$ cat src/rtl/decode_stage_p_if.sv
// Decode-stage bus: IF/ID inputs, MEM/WB snoop inputs, hazard/redirect outputs and the
// registered ID/EX boundary.
interface decode_stage_p_if #(
  parameter int unsigned DATA_W = 32,
  parameter int unsigned PC_W   = 10,
  parameter int unsigned REG_AW = 5,
  parameter int unsigned CTRL_W = 8,
  parameter int unsigned CNT_W  = 16
);
  logic              id_valid;
  logic [31:0]       instruction;
  logic [PC_W-1:0]   pc_plus1;
  logic              ctrl_branch;
  logic              ctrl_bne;
  logic              ctrl_jump;
  logic              ctrl_jr;
  logic              ctrl_jal;
  logic              ctrl_reg_dst;
  logic              ctrl_reg_write;
  logic              ctrl_mem_read;
  logic [CTRL_W-1:0] ctrl_bundle;
  logic              hold_in;

  logic              mem_reg_write;
  logic              mem_mem_read;
  logic [REG_AW-1:0] mem_dest;
  logic [DATA_W-1:0] mem_alu_res;

  logic              wb_we;
  logic              wb_jal;
  logic [REG_AW-1:0] wb_dest;
  logic [DATA_W-1:0] wb_data;

  logic              stall;
  logic              redirect;
  logic [PC_W-1:0]   redirect_target;
  logic              ex_valid;
  logic              ex_reg_write;
  logic              ex_mem_read;
  logic              ex_jal;
  logic [REG_AW-1:0] ex_rs;
  logic [REG_AW-1:0] ex_rt;
  logic [REG_AW-1:0] ex_dest;
  logic [4:0]        ex_shamt;
  logic [DATA_W-1:0] ex_rs_data;
  logic [DATA_W-1:0] ex_rt_data;
  logic [DATA_W-1:0] ex_imm;
  logic [PC_W-1:0]   ex_pc_plus1;
  logic [CTRL_W-1:0] ex_ctrl;
  logic [CNT_W-1:0]  stall_count;

  modport master (
    output id_valid, instruction, pc_plus1, ctrl_branch, ctrl_bne, ctrl_jump, ctrl_jr,
           ctrl_jal, ctrl_reg_dst, ctrl_reg_write, ctrl_mem_read, ctrl_bundle, hold_in,
           mem_reg_write, mem_mem_read, mem_dest, mem_alu_res,
           wb_we, wb_jal, wb_dest, wb_data,
    input  stall, redirect, redirect_target, ex_valid, ex_reg_write, ex_mem_read, ex_jal,
           ex_rs, ex_rt, ex_dest, ex_shamt, ex_rs_data, ex_rt_data, ex_imm, ex_pc_plus1,
           ex_ctrl, stall_count
  );

  modport slave (
    input  id_valid, instruction, pc_plus1, ctrl_branch, ctrl_bne, ctrl_jump, ctrl_jr,
           ctrl_jal, ctrl_reg_dst, ctrl_reg_write, ctrl_mem_read, ctrl_bundle, hold_in,
           mem_reg_write, mem_mem_read, mem_dest, mem_alu_res,
           wb_we, wb_jal, wb_dest, wb_data,
    output stall, redirect, redirect_target, ex_valid, ex_reg_write, ex_mem_read, ex_jal,
           ex_rs, ex_rt, ex_dest, ex_shamt, ex_rs_data, ex_rt_data, ex_imm, ex_pc_plus1,
           ex_ctrl, stall_count
  );
endinterface

$ cat src/rtl/decode_stage_p.sv
// Decode stage: register file with WB write-through, branch/jr operand forwarding from MEM,
// hazard detection, ID/EX register with bubble/hold and a saturating stall counter.
module decode_stage_p #(
  parameter int unsigned DATA_W = 32,
  parameter int unsigned PC_W   = 10,
  parameter int unsigned REG_AW = 5,
  parameter int unsigned CTRL_W = 8,
  parameter int unsigned CNT_W  = 16
) (
  input logic             clk,
  input logic             rst,
  decode_stage_p_if.slave dec_io
);
  localparam int unsigned NumRegs = 2 ** REG_AW;
  localparam logic [REG_AW-1:0] LinkReg = '1;

  typedef struct packed {
    logic              valid;
    logic              reg_write;
    logic              mem_read;
    logic              jal;
    logic [REG_AW-1:0] rs;
    logic [REG_AW-1:0] rt;
    logic [REG_AW-1:0] dest;
    logic [4:0]        shamt;
    logic [DATA_W-1:0] rs_data;
    logic [DATA_W-1:0] rt_data;
    logic [DATA_W-1:0] imm;
    logic [PC_W-1:0]   pc_plus1;
    logic [CTRL_W-1:0] ctrl;
  } ex_t;

  logic [DATA_W-1:0] rf_q [NumRegs];
  logic [DATA_W-1:0] rf_d [NumRegs];
  ex_t               ex_q, ex_d, ex_dec;
  logic [CNT_W-1:0]  stall_count_q, stall_count_d;

  logic [REG_AW-1:0] rs_a, rt_a, rd_a, wr_addr, dest;
  logic [15:0]       imm;
  logic [DATA_W-1:0] imm_ext;
  logic [PC_W-1:0]   imm_pc;
  logic              wr_en;
  logic [DATA_W-1:0] rs_rf, rt_rf, op_a, op_b;
  logic              mem_fwd_ok, br_or_jr;
  logic              haz_a, haz_b, haz_c, hazard, stall, taken, redirect;
  logic [PC_W-1:0]   target;

  // Field extraction and register-file reads with WB write-through.
  always_comb begin
    rs_a    = REG_AW'(dec_io.instruction[25:21]);
    rt_a    = REG_AW'(dec_io.instruction[20:16]);
    rd_a    = REG_AW'(dec_io.instruction[15:11]);
    imm     = dec_io.instruction[15:0];
    imm_ext = DATA_W'($signed(imm));
    imm_pc  = PC_W'($signed(imm));
    dest    = dec_io.ctrl_jal ? LinkReg : (dec_io.ctrl_reg_dst ? rd_a : rt_a);

    wr_addr = dec_io.wb_jal ? LinkReg : dec_io.wb_dest;
    wr_en   = dec_io.wb_we && (wr_addr != '0);

    rs_rf = rf_q[rs_a];
    if (rs_a == '0) begin
      rs_rf = '0;
    end else if (wr_en && (rs_a == wr_addr)) begin
      rs_rf = dec_io.wb_data;
    end
    rt_rf = rf_q[rt_a];
    if (rt_a == '0) begin
      rt_rf = '0;
    end else if (wr_en && (rt_a == wr_addr)) begin
      rt_rf = dec_io.wb_data;
    end

    // Only non-load ALU results in MEM are ready to feed the branch comparator.
    mem_fwd_ok = dec_io.mem_reg_write && !dec_io.mem_mem_read && (dec_io.mem_dest != '0);
    op_a = (mem_fwd_ok && (dec_io.mem_dest == rs_a)) ? dec_io.mem_alu_res : rs_rf;
    op_b = (mem_fwd_ok && (dec_io.mem_dest == rt_a)) ? dec_io.mem_alu_res : rt_rf;
  end

  // Hazards, stall and redirect.
  always_comb begin
    br_or_jr = dec_io.ctrl_branch || dec_io.ctrl_jr;

    haz_a = dec_io.id_valid && ex_q.valid && ex_q.mem_read && (ex_q.dest != '0) &&
            ((ex_q.dest == rs_a) || (ex_q.dest == rt_a));
    haz_b = dec_io.id_valid && br_or_jr && ex_q.valid && ex_q.reg_write &&
            (ex_q.dest != '0) &&
            ((ex_q.dest == rs_a) || (dec_io.ctrl_branch && (ex_q.dest == rt_a)));
    haz_c = dec_io.id_valid && br_or_jr && dec_io.mem_mem_read && dec_io.mem_reg_write &&
            (dec_io.mem_dest != '0) &&
            ((dec_io.mem_dest == rs_a) || (dec_io.ctrl_branch && (dec_io.mem_dest == rt_a)));
    hazard = haz_a || haz_b || haz_c;
    stall  = dec_io.hold_in || hazard;

    taken    = dec_io.ctrl_branch && ((op_a == op_b) ^ dec_io.ctrl_bne);
    redirect = dec_io.id_valid && !stall &&
               (dec_io.ctrl_jr || dec_io.ctrl_jump || dec_io.ctrl_jal || taken);

    target = '0;
    if (redirect) begin
      if (dec_io.ctrl_jr) begin
        target = op_a[PC_W-1:0];
      end else if (dec_io.ctrl_jump || dec_io.ctrl_jal) begin
        target = dec_io.instruction[PC_W-1:0];
      end else begin
        target = dec_io.pc_plus1 + imm_pc;
      end
    end
  end

  // Next state: register file, ID/EX boundary and stall counter.
  always_comb begin
    rf_d = rf_q;
    if (wr_en) begin
      rf_d[wr_addr] = dec_io.wb_data;
    end

    ex_dec           = '0;
    ex_dec.valid     = 1'b1;
    ex_dec.reg_write = dec_io.ctrl_reg_write;
    ex_dec.mem_read  = dec_io.ctrl_mem_read;
    ex_dec.jal       = dec_io.ctrl_jal;
    ex_dec.rs        = rs_a;
    ex_dec.rt        = rt_a;
    ex_dec.dest      = dest;
    ex_dec.shamt     = dec_io.instruction[10:6];
    ex_dec.rs_data   = rs_rf;
    ex_dec.rt_data   = rt_rf;
    ex_dec.imm       = imm_ext;
    ex_dec.pc_plus1  = dec_io.pc_plus1;
    ex_dec.ctrl      = dec_io.ctrl_bundle;

    ex_d = ex_q;
    if (!dec_io.hold_in) begin
      ex_d = (stall || !dec_io.id_valid) ? '0 : ex_dec;
    end

    stall_count_d = stall_count_q;
    if (hazard && !dec_io.hold_in && (stall_count_q != '1)) begin
      stall_count_d = stall_count_q + CNT_W'(1);
    end
  end

  always_ff @(posedge clk or posedge rst) begin
    if (rst) begin
      for (int unsigned i = 0; i < NumRegs; i++) begin
        rf_q[i] <= '0;
      end
      ex_q          <= '0;
      stall_count_q <= '0;
    end else begin
      rf_q          <= rf_d;
      ex_q          <= ex_d;
      stall_count_q <= stall_count_d;
    end
  end

  assign dec_io.stall           = stall;
  assign dec_io.redirect        = redirect;
  assign dec_io.redirect_target = target;
  assign dec_io.ex_valid        = ex_q.valid;
  assign dec_io.ex_reg_write    = ex_q.reg_write;
  assign dec_io.ex_mem_read     = ex_q.mem_read;
  assign dec_io.ex_jal          = ex_q.jal;
  assign dec_io.ex_rs           = ex_q.rs;
  assign dec_io.ex_rt           = ex_q.rt;
  assign dec_io.ex_dest         = ex_q.dest;
  assign dec_io.ex_shamt        = ex_q.shamt;
  assign dec_io.ex_rs_data      = ex_q.rs_data;
  assign dec_io.ex_rt_data      = ex_q.rt_data;
  assign dec_io.ex_imm          = ex_q.imm;
  assign dec_io.ex_pc_plus1     = ex_q.pc_plus1;
  assign dec_io.ex_ctrl         = ex_q.ctrl;
  assign dec_io.stall_count     = stall_count_q;
endmodule

$ cat src/flat_wrapper.sv
// flat-port wrapper written by rule: the top's interface ports become plain ports
module decode_stage_p_flat 
#(
  parameter int unsigned DATA_W = 32,
  parameter int unsigned PC_W   = 10,
  parameter int unsigned REG_AW = 5,
  parameter int unsigned CTRL_W = 8,
  parameter int unsigned CNT_W  = 16
)
  (clk, rst, dec_io_id_valid, dec_io_instruction, dec_io_pc_plus1, dec_io_ctrl_branch, dec_io_ctrl_bne, dec_io_ctrl_jump, dec_io_ctrl_jr, dec_io_ctrl_jal, dec_io_ctrl_reg_dst, dec_io_ctrl_reg_write, dec_io_ctrl_mem_read, dec_io_ctrl_bundle, dec_io_hold_in, dec_io_mem_reg_write, dec_io_mem_mem_read, dec_io_mem_dest, dec_io_mem_alu_res, dec_io_wb_we, dec_io_wb_jal, dec_io_wb_dest, dec_io_wb_data, dec_io_stall, dec_io_redirect, dec_io_redirect_target, dec_io_ex_valid, dec_io_ex_reg_write, dec_io_ex_mem_read, dec_io_ex_jal, dec_io_ex_rs, dec_io_ex_rt, dec_io_ex_dest, dec_io_ex_shamt, dec_io_ex_rs_data, dec_io_ex_rt_data, dec_io_ex_imm, dec_io_ex_pc_plus1, dec_io_ex_ctrl, dec_io_stall_count);
  decode_stage_p_if #(.DATA_W(DATA_W), .PC_W(PC_W), .REG_AW(REG_AW), .CTRL_W(CTRL_W), .CNT_W(CNT_W)) dec_io_i ();
  input logic clk;
  input logic rst;
  input wire logic [$bits(dec_io_i.id_valid)-1:0] dec_io_id_valid;
  input wire logic [$bits(dec_io_i.instruction)-1:0] dec_io_instruction;
  input wire logic [$bits(dec_io_i.pc_plus1)-1:0] dec_io_pc_plus1;
  input wire logic [$bits(dec_io_i.ctrl_branch)-1:0] dec_io_ctrl_branch;
  input wire logic [$bits(dec_io_i.ctrl_bne)-1:0] dec_io_ctrl_bne;
  input wire logic [$bits(dec_io_i.ctrl_jump)-1:0] dec_io_ctrl_jump;
  input wire logic [$bits(dec_io_i.ctrl_jr)-1:0] dec_io_ctrl_jr;
  input wire logic [$bits(dec_io_i.ctrl_jal)-1:0] dec_io_ctrl_jal;
  input wire logic [$bits(dec_io_i.ctrl_reg_dst)-1:0] dec_io_ctrl_reg_dst;
  input wire logic [$bits(dec_io_i.ctrl_reg_write)-1:0] dec_io_ctrl_reg_write;
  input wire logic [$bits(dec_io_i.ctrl_mem_read)-1:0] dec_io_ctrl_mem_read;
  input wire logic [$bits(dec_io_i.ctrl_bundle)-1:0] dec_io_ctrl_bundle;
  input wire logic [$bits(dec_io_i.hold_in)-1:0] dec_io_hold_in;
  input wire logic [$bits(dec_io_i.mem_reg_write)-1:0] dec_io_mem_reg_write;
  input wire logic [$bits(dec_io_i.mem_mem_read)-1:0] dec_io_mem_mem_read;
  input wire logic [$bits(dec_io_i.mem_dest)-1:0] dec_io_mem_dest;
  input wire logic [$bits(dec_io_i.mem_alu_res)-1:0] dec_io_mem_alu_res;
  input wire logic [$bits(dec_io_i.wb_we)-1:0] dec_io_wb_we;
  input wire logic [$bits(dec_io_i.wb_jal)-1:0] dec_io_wb_jal;
  input wire logic [$bits(dec_io_i.wb_dest)-1:0] dec_io_wb_dest;
  input wire logic [$bits(dec_io_i.wb_data)-1:0] dec_io_wb_data;
  output wire logic [$bits(dec_io_i.stall)-1:0] dec_io_stall;
  output wire logic [$bits(dec_io_i.redirect)-1:0] dec_io_redirect;
  output wire logic [$bits(dec_io_i.redirect_target)-1:0] dec_io_redirect_target;
  output wire logic [$bits(dec_io_i.ex_valid)-1:0] dec_io_ex_valid;
  output wire logic [$bits(dec_io_i.ex_reg_write)-1:0] dec_io_ex_reg_write;
  output wire logic [$bits(dec_io_i.ex_mem_read)-1:0] dec_io_ex_mem_read;
  output wire logic [$bits(dec_io_i.ex_jal)-1:0] dec_io_ex_jal;
  output wire logic [$bits(dec_io_i.ex_rs)-1:0] dec_io_ex_rs;
  output wire logic [$bits(dec_io_i.ex_rt)-1:0] dec_io_ex_rt;
  output wire logic [$bits(dec_io_i.ex_dest)-1:0] dec_io_ex_dest;
  output wire logic [$bits(dec_io_i.ex_shamt)-1:0] dec_io_ex_shamt;
  output wire logic [$bits(dec_io_i.ex_rs_data)-1:0] dec_io_ex_rs_data;
  output wire logic [$bits(dec_io_i.ex_rt_data)-1:0] dec_io_ex_rt_data;
  output wire logic [$bits(dec_io_i.ex_imm)-1:0] dec_io_ex_imm;
  output wire logic [$bits(dec_io_i.ex_pc_plus1)-1:0] dec_io_ex_pc_plus1;
  output wire logic [$bits(dec_io_i.ex_ctrl)-1:0] dec_io_ex_ctrl;
  output wire logic [$bits(dec_io_i.stall_count)-1:0] dec_io_stall_count;
  assign dec_io_i.id_valid = dec_io_id_valid;
  assign dec_io_i.instruction = dec_io_instruction;
  assign dec_io_i.pc_plus1 = dec_io_pc_plus1;
  assign dec_io_i.ctrl_branch = dec_io_ctrl_branch;
  assign dec_io_i.ctrl_bne = dec_io_ctrl_bne;
  assign dec_io_i.ctrl_jump = dec_io_ctrl_jump;
  assign dec_io_i.ctrl_jr = dec_io_ctrl_jr;
  assign dec_io_i.ctrl_jal = dec_io_ctrl_jal;
  assign dec_io_i.ctrl_reg_dst = dec_io_ctrl_reg_dst;
  assign dec_io_i.ctrl_reg_write = dec_io_ctrl_reg_write;
  assign dec_io_i.ctrl_mem_read = dec_io_ctrl_mem_read;
  assign dec_io_i.ctrl_bundle = dec_io_ctrl_bundle;
  assign dec_io_i.hold_in = dec_io_hold_in;
  assign dec_io_i.mem_reg_write = dec_io_mem_reg_write;
  assign dec_io_i.mem_mem_read = dec_io_mem_mem_read;
  assign dec_io_i.mem_dest = dec_io_mem_dest;
  assign dec_io_i.mem_alu_res = dec_io_mem_alu_res;
  assign dec_io_i.wb_we = dec_io_wb_we;
  assign dec_io_i.wb_jal = dec_io_wb_jal;
  assign dec_io_i.wb_dest = dec_io_wb_dest;
  assign dec_io_i.wb_data = dec_io_wb_data;
  assign dec_io_stall = dec_io_i.stall;
  assign dec_io_redirect = dec_io_i.redirect;
  assign dec_io_redirect_target = dec_io_i.redirect_target;
  assign dec_io_ex_valid = dec_io_i.ex_valid;
  assign dec_io_ex_reg_write = dec_io_i.ex_reg_write;
  assign dec_io_ex_mem_read = dec_io_i.ex_mem_read;
  assign dec_io_ex_jal = dec_io_i.ex_jal;
  assign dec_io_ex_rs = dec_io_i.ex_rs;
  assign dec_io_ex_rt = dec_io_i.ex_rt;
  assign dec_io_ex_dest = dec_io_i.ex_dest;
  assign dec_io_ex_shamt = dec_io_i.ex_shamt;
  assign dec_io_ex_rs_data = dec_io_i.ex_rs_data;
  assign dec_io_ex_rt_data = dec_io_i.ex_rt_data;
  assign dec_io_ex_imm = dec_io_i.ex_imm;
  assign dec_io_ex_pc_plus1 = dec_io_i.ex_pc_plus1;
  assign dec_io_ex_ctrl = dec_io_i.ex_ctrl;
  assign dec_io_stall_count = dec_io_i.stall_count;
  decode_stage_p #(.DATA_W(DATA_W), .PC_W(PC_W), .REG_AW(REG_AW), .CTRL_W(CTRL_W), .CNT_W(CNT_W)) u_core (.clk(clk), .rst(rst), .dec_io(dec_io_i));
endmodule
$ cat config.mk
export PLATFORM = ihp-sg13g2
export DESIGN_NAME = decode_stage_p_flat
export DESIGN_NICKNAME = d
export VERILOG_FILES = /design/src/rtl/decode_stage_p_if.sv /design/src/rtl/decode_stage_p.sv /design/src/flat_wrapper.sv
export SDC_FILE = /design/constraint.sdc
export NUM_CORES = 2
export LEC_CHECK = 0
export ABC_AREA = 1
export BUFFER_PORTS_ARGS = -buffer_cell sg13g2_buf_4
export CAP_MARGIN = 40
export CORE_ASPECT_RATIO = 1.25
export CORE_MARGIN = 20
export CORE_UTILIZATION = 60
export DETAILED_ROUTE_END_ITERATION = 16
export PLACE_DENSITY = 0.8
export SYNTH_ARGS = -nofsm -noshare
export SYNTH_HDL_FRONTEND = slang
export SYNTH_SLANG_ARGS = --single-unit
$ cat constraint.sdc
create_clock -name clk -period 46.9 [get_ports clk]
set_input_delay 4.69 -clock clk [delete_from_list [all_inputs] [get_ports clk]]
set_output_delay 4.69 -clock clk [all_outputs]
set_load 0.02 [all_outputs]
==> key figures <==
Worst setup path
  – Slowest-stage cell, CP: buf_1
  – Startpoint types: primary input
  – Top delay family on crit path: buffers and inverters
  – WP data arrival: 9.52 ns
  – CP max FO: 8
  – Bufs and invs on worst path: 14
  – Crit Reg-Reg Startpoint: u_core.dec_io.ex_dest[0]
  – Most used cell, CP: buf_1
  – Worst stage delay on the critical path: 0.38 ns
  – Flop2flop setup slack: 44.47 ns
  – Reg2Reg Depth: 15
  – Crit. End Element: output port
  – RR Endpoint: u_core.dec_io.ex_rt_data[22]
  – Critical Path RT: 42.21 ns
  – CP Class: primary input to output port

Placed design
  – Port Buf Inserts: 299
  – DP Cell Count: 9954
  – Placed Area: 127500 um^2
  – Post-DP HPWL: 278000 um
  – Final Wtd Congestion: 0.5926
  – Worst slack, placed: 32.89 ns

STA
  – Min cycle time layout: 14.21 ns
  – Worst-margin pin slew: 1.116 ns
  – Final Max Tran Viols: 0
  – Clk_skew: 0.02693 ns
  – Fmax: 70.36 MHz
  – Final setup TNS: 0 ns
  – Worst slew margin: 55.48%
  – Final WS setup: 32.69 ns
  – Final hold violation count: 0
  – RSZ-0062 raised after global routing: false
  – Setup violators final: 0
  – Final period utilization: 30.31%
  – Max-fanout violation count: 1

Pwr
  – PwrDens: 20.59 nW/um^2
  – Part of the power in combinational logic: 12.1%
  – Sw Share: 21.12%
  – Leakage: 5260 nW
  – Internal Power: 0.002215 W
  – VDD IR max: 0.001248 V
  – Seq pwr share: 54.1%
  – Switching power: 0.0005946 W
  – Clk pwr share: 33.8%

Clocking
  – CTS H-tree lvls: 5
  – Setup bufs post-CTS: 0
  – Clock Pin Slew Worst Setup and Hold Paths: 0.02 ns
  – CTS Sinks: 1125
  – Maximum clock path buffer count: 4
  – CTS resizes: 0
  – Clock Tree Root: buf_16
  – Hold buffer count at cts: 0
  – Worst skew pair latency: 0.44 ns
  – CTS tree: built
  – Total CTS buffers: 190

Run status
  – Failing checks: fanout limit
  – Status: finished with violations

Floorplanning
  – Total core area: 206900 um^2
  – Starting Density: 60.54%
  – Die Ht: 550.8 um
  – Rows: 134
  – Ports: 306
  – Die ar.: 247100 um^2
  – Die width: 448.7 um
  – Tap Count: 0

Synth
  – Post-Syn Area per Cell: 13.54 um^2
  – Main combinational cell family by area after synthesis: simple AND/OR/NAND/NOR gates
  – Syn Nets: 9394
  – Simple-Gate Fraction of Synth Area: 26.61%
  – Mux cell area share after synthesis: 0.02897%
  – Synth cell count leaders: 2887 x nand2_1, 1461 x o21ai_1, 1125 x dfrbpq_1, 631 x a21oi_1, 601 x inv_1
  – Post-Syn Instances: 9254
  – Synthesized cell area: 125300 um^2
  – Seq cells post-synth: 1125
  – Most numerous cell in the Yosys netlist: nand2_1
  – XOR/XNOR share of the synthesized area: 0.5563%
  – Compound-Gate Fraction of Synth Area: 17.11%
  – Yosys top cell by area: dfrbpq_1
  – Register area share after synthesis: 44.00%
  – Most used DFF post-synth: dfrbpq_1
  – Cells taking the most area after synthesis: dfrbpq_1 44%, nand2_1 17%, o21ai_1 11%
  – Unique masters post-synth: 36
  – Top cell type's share of synthesized area: 44.00%
  – Number of synthesis warnings: 1

Global route
  – Largest net degree at the start of global routing: 17
  – Total track usage: 18.23%
  – Overflow after GRT: 0
  – Initial antenna violation count: 2
  – Vias in the first global route: 65730
  – First-pass GRT wire length: 522400 um

Route
  – Via count: 72730
  – Final WL: 360800 um
  – Vias per cell: 7.159
  – Metal4 wire len: 52320 um
  – Metal3 wire len: 155400 um
  – DRT Pass-1 Iters: 5
  – DRT Metal2 WL: 149800 um
  – Drt drc: 0
  – Routed len/inst: 35.51 um
  – Post-DRT Antenna Nets: 0
  – Iter 0 DRT Violations: 7776

Cells and area
  – Filler instances: 10190
  – Final instance area: 136700 um^2
  – Share of post-route cells with drive strength above 1: 6.123%
  – Nets: 10290
  – Area Growth Syn to Fin: 9.136%
  – Fin cells: 10160

Worst hold path
  – Hold_sp: u_core.rf_q[268]
  – Worst hold stages: 2
  – Worst hold path class: flip-flop to flip-flop
  – Hold Crit Endpoint: u_core.rf_q[268]

Flow run
  – Number of max-cap violations: 0
-- worst max-delay path by stage --
stage / startpoint / to / slack [ns] / cells past startpoint
finish: dec_io_instruction[18] / dec_io_redirect_target[9] / 32.69 / 34
detailed placement: dec_io_instruction[18] / dec_io_redirect_target[9] / 32.89 / 34
global route: dec_io_instruction[18] / dec_io_redirect_target[9] / 32.44 / 34
CTS: dec_io_instruction[18] / dec_io_redirect_target[9] / 32.86 / 34
floorplan: rst / u_core.dec_io.ex_ctrl[0] / 23.17 / 1
global placement: dec_io_instruction[18] / dec_io_redirect_target[9] / 32.92 / 34
-- logic make-up after synthesis --
| kind of cell | count (synthesis) |
|---|---|
| buf+inv | 1464 |
| xor+xnor | 48 |
| mux | 2 |
| simple gates | 4307 |
| flops | 1125 |
| compound gates | 2308 |
-- routing by layer --
metal	share of wire, %	GRT usage, %	vias to the layer above
Metal5	0.89	0.2904	-
Metal1	-	-	32640
Metal2	42	42.70	33820
Metal4	15	3.556	222
Metal3	43	28.07	6053
-- worst min-delay path, cell delays in order, from the launching register on --
cell and delay, ns:
dfrbpq_1 0.17, nand2_1 0.04, o21ai_1 0.04
-- stage by stage --
| stage | hold slack (ns) | power, W | utilization (%) |
|---|---|---|---|
| final | 0.2886 | 0.002815 | 66.07 |
| after global routing | 0.2975 | 0.002875 | 66.07 |
| after CTS | 0.2886 | 0.002788 | 66.07 |
| after detailed placement | 0.2808 | 0.001856 | 61.61 |
| after global placement | 0.2775 | 0.001841 | 61.61 |
| after floorplan | 0.2679 | 0.001843 | - |
-- cells in the final DEF, fill, tap and decap left out, drive strengths merged, types with 4 or more instances in the layout --
| cell | count |
|---|---|
| nor2b | 134 |
| xnor2 | 33 |
| nor2 | 422 |
| a22oi | 175 |
| xor2 | 15 |
| inv | 617 |
| nand2 | 2929 |
| nor3 | 68 |
| nand3 | 526 |
| buf | 1751 |
| a21o | 21 |
| a21oi | 651 |
| nand2b | 211 |
| dfrbpq | 1125 |
| o21ai | 1461 |
| nand4 | 4 |
-- state kept, by name, summed over array words and instances, names as in the netlist --
name and cells:
u_core.dec_io.ex_ctrl 8, u_core.dec_io.ex_dest 5, u_core.dec_io.ex_imm 16, u_core.dec_io.ex_jal 1, u_core.dec_io.ex_mem_read 1, u_core.dec_io.ex_pc_plus1 10
u_core.dec_io.ex_reg_write 1, u_core.dec_io.ex_rs 5, u_core.dec_io.ex_rs_data 32, u_core.dec_io.ex_rt 5, u_core.dec_io.ex_rt_data 32, u_core.dec_io.ex_valid 1
u_core.dec_io.stall_count 16, u_core.rf_q 992
-- power groups by stage --
stage,registers [W],clock network (W),logic (W)
after floorplan,0.00161,0,0.000232
after global placement,0.00153,0,0.000316
after detailed placement,0.00153,0,0.000327
after CTS,0.00152,0.000936,0.000331
after global routing,0.00153,0.000973,0.000371
final,0.00152,0.000950,0.000341
-- area by class of cell --
| type | instances | area (um^2) | share of cell area, % |
|---|---|---|---|
| multi-input cells | 6665 | 55510 | 40.61 |
| clock buffers | 204 | 9232 | 6.753 |
| repair buffers | 1547 | 13400 | 9.801 |
| diodes | 1 | 5.443 | 0.003982 |
| inverters | 617 | 3446 | 2.521 |
| flip-flops and latches | 1125 | 55110 | 40.32 |
No activity file was read; power rests on OpenSTA's default activity.
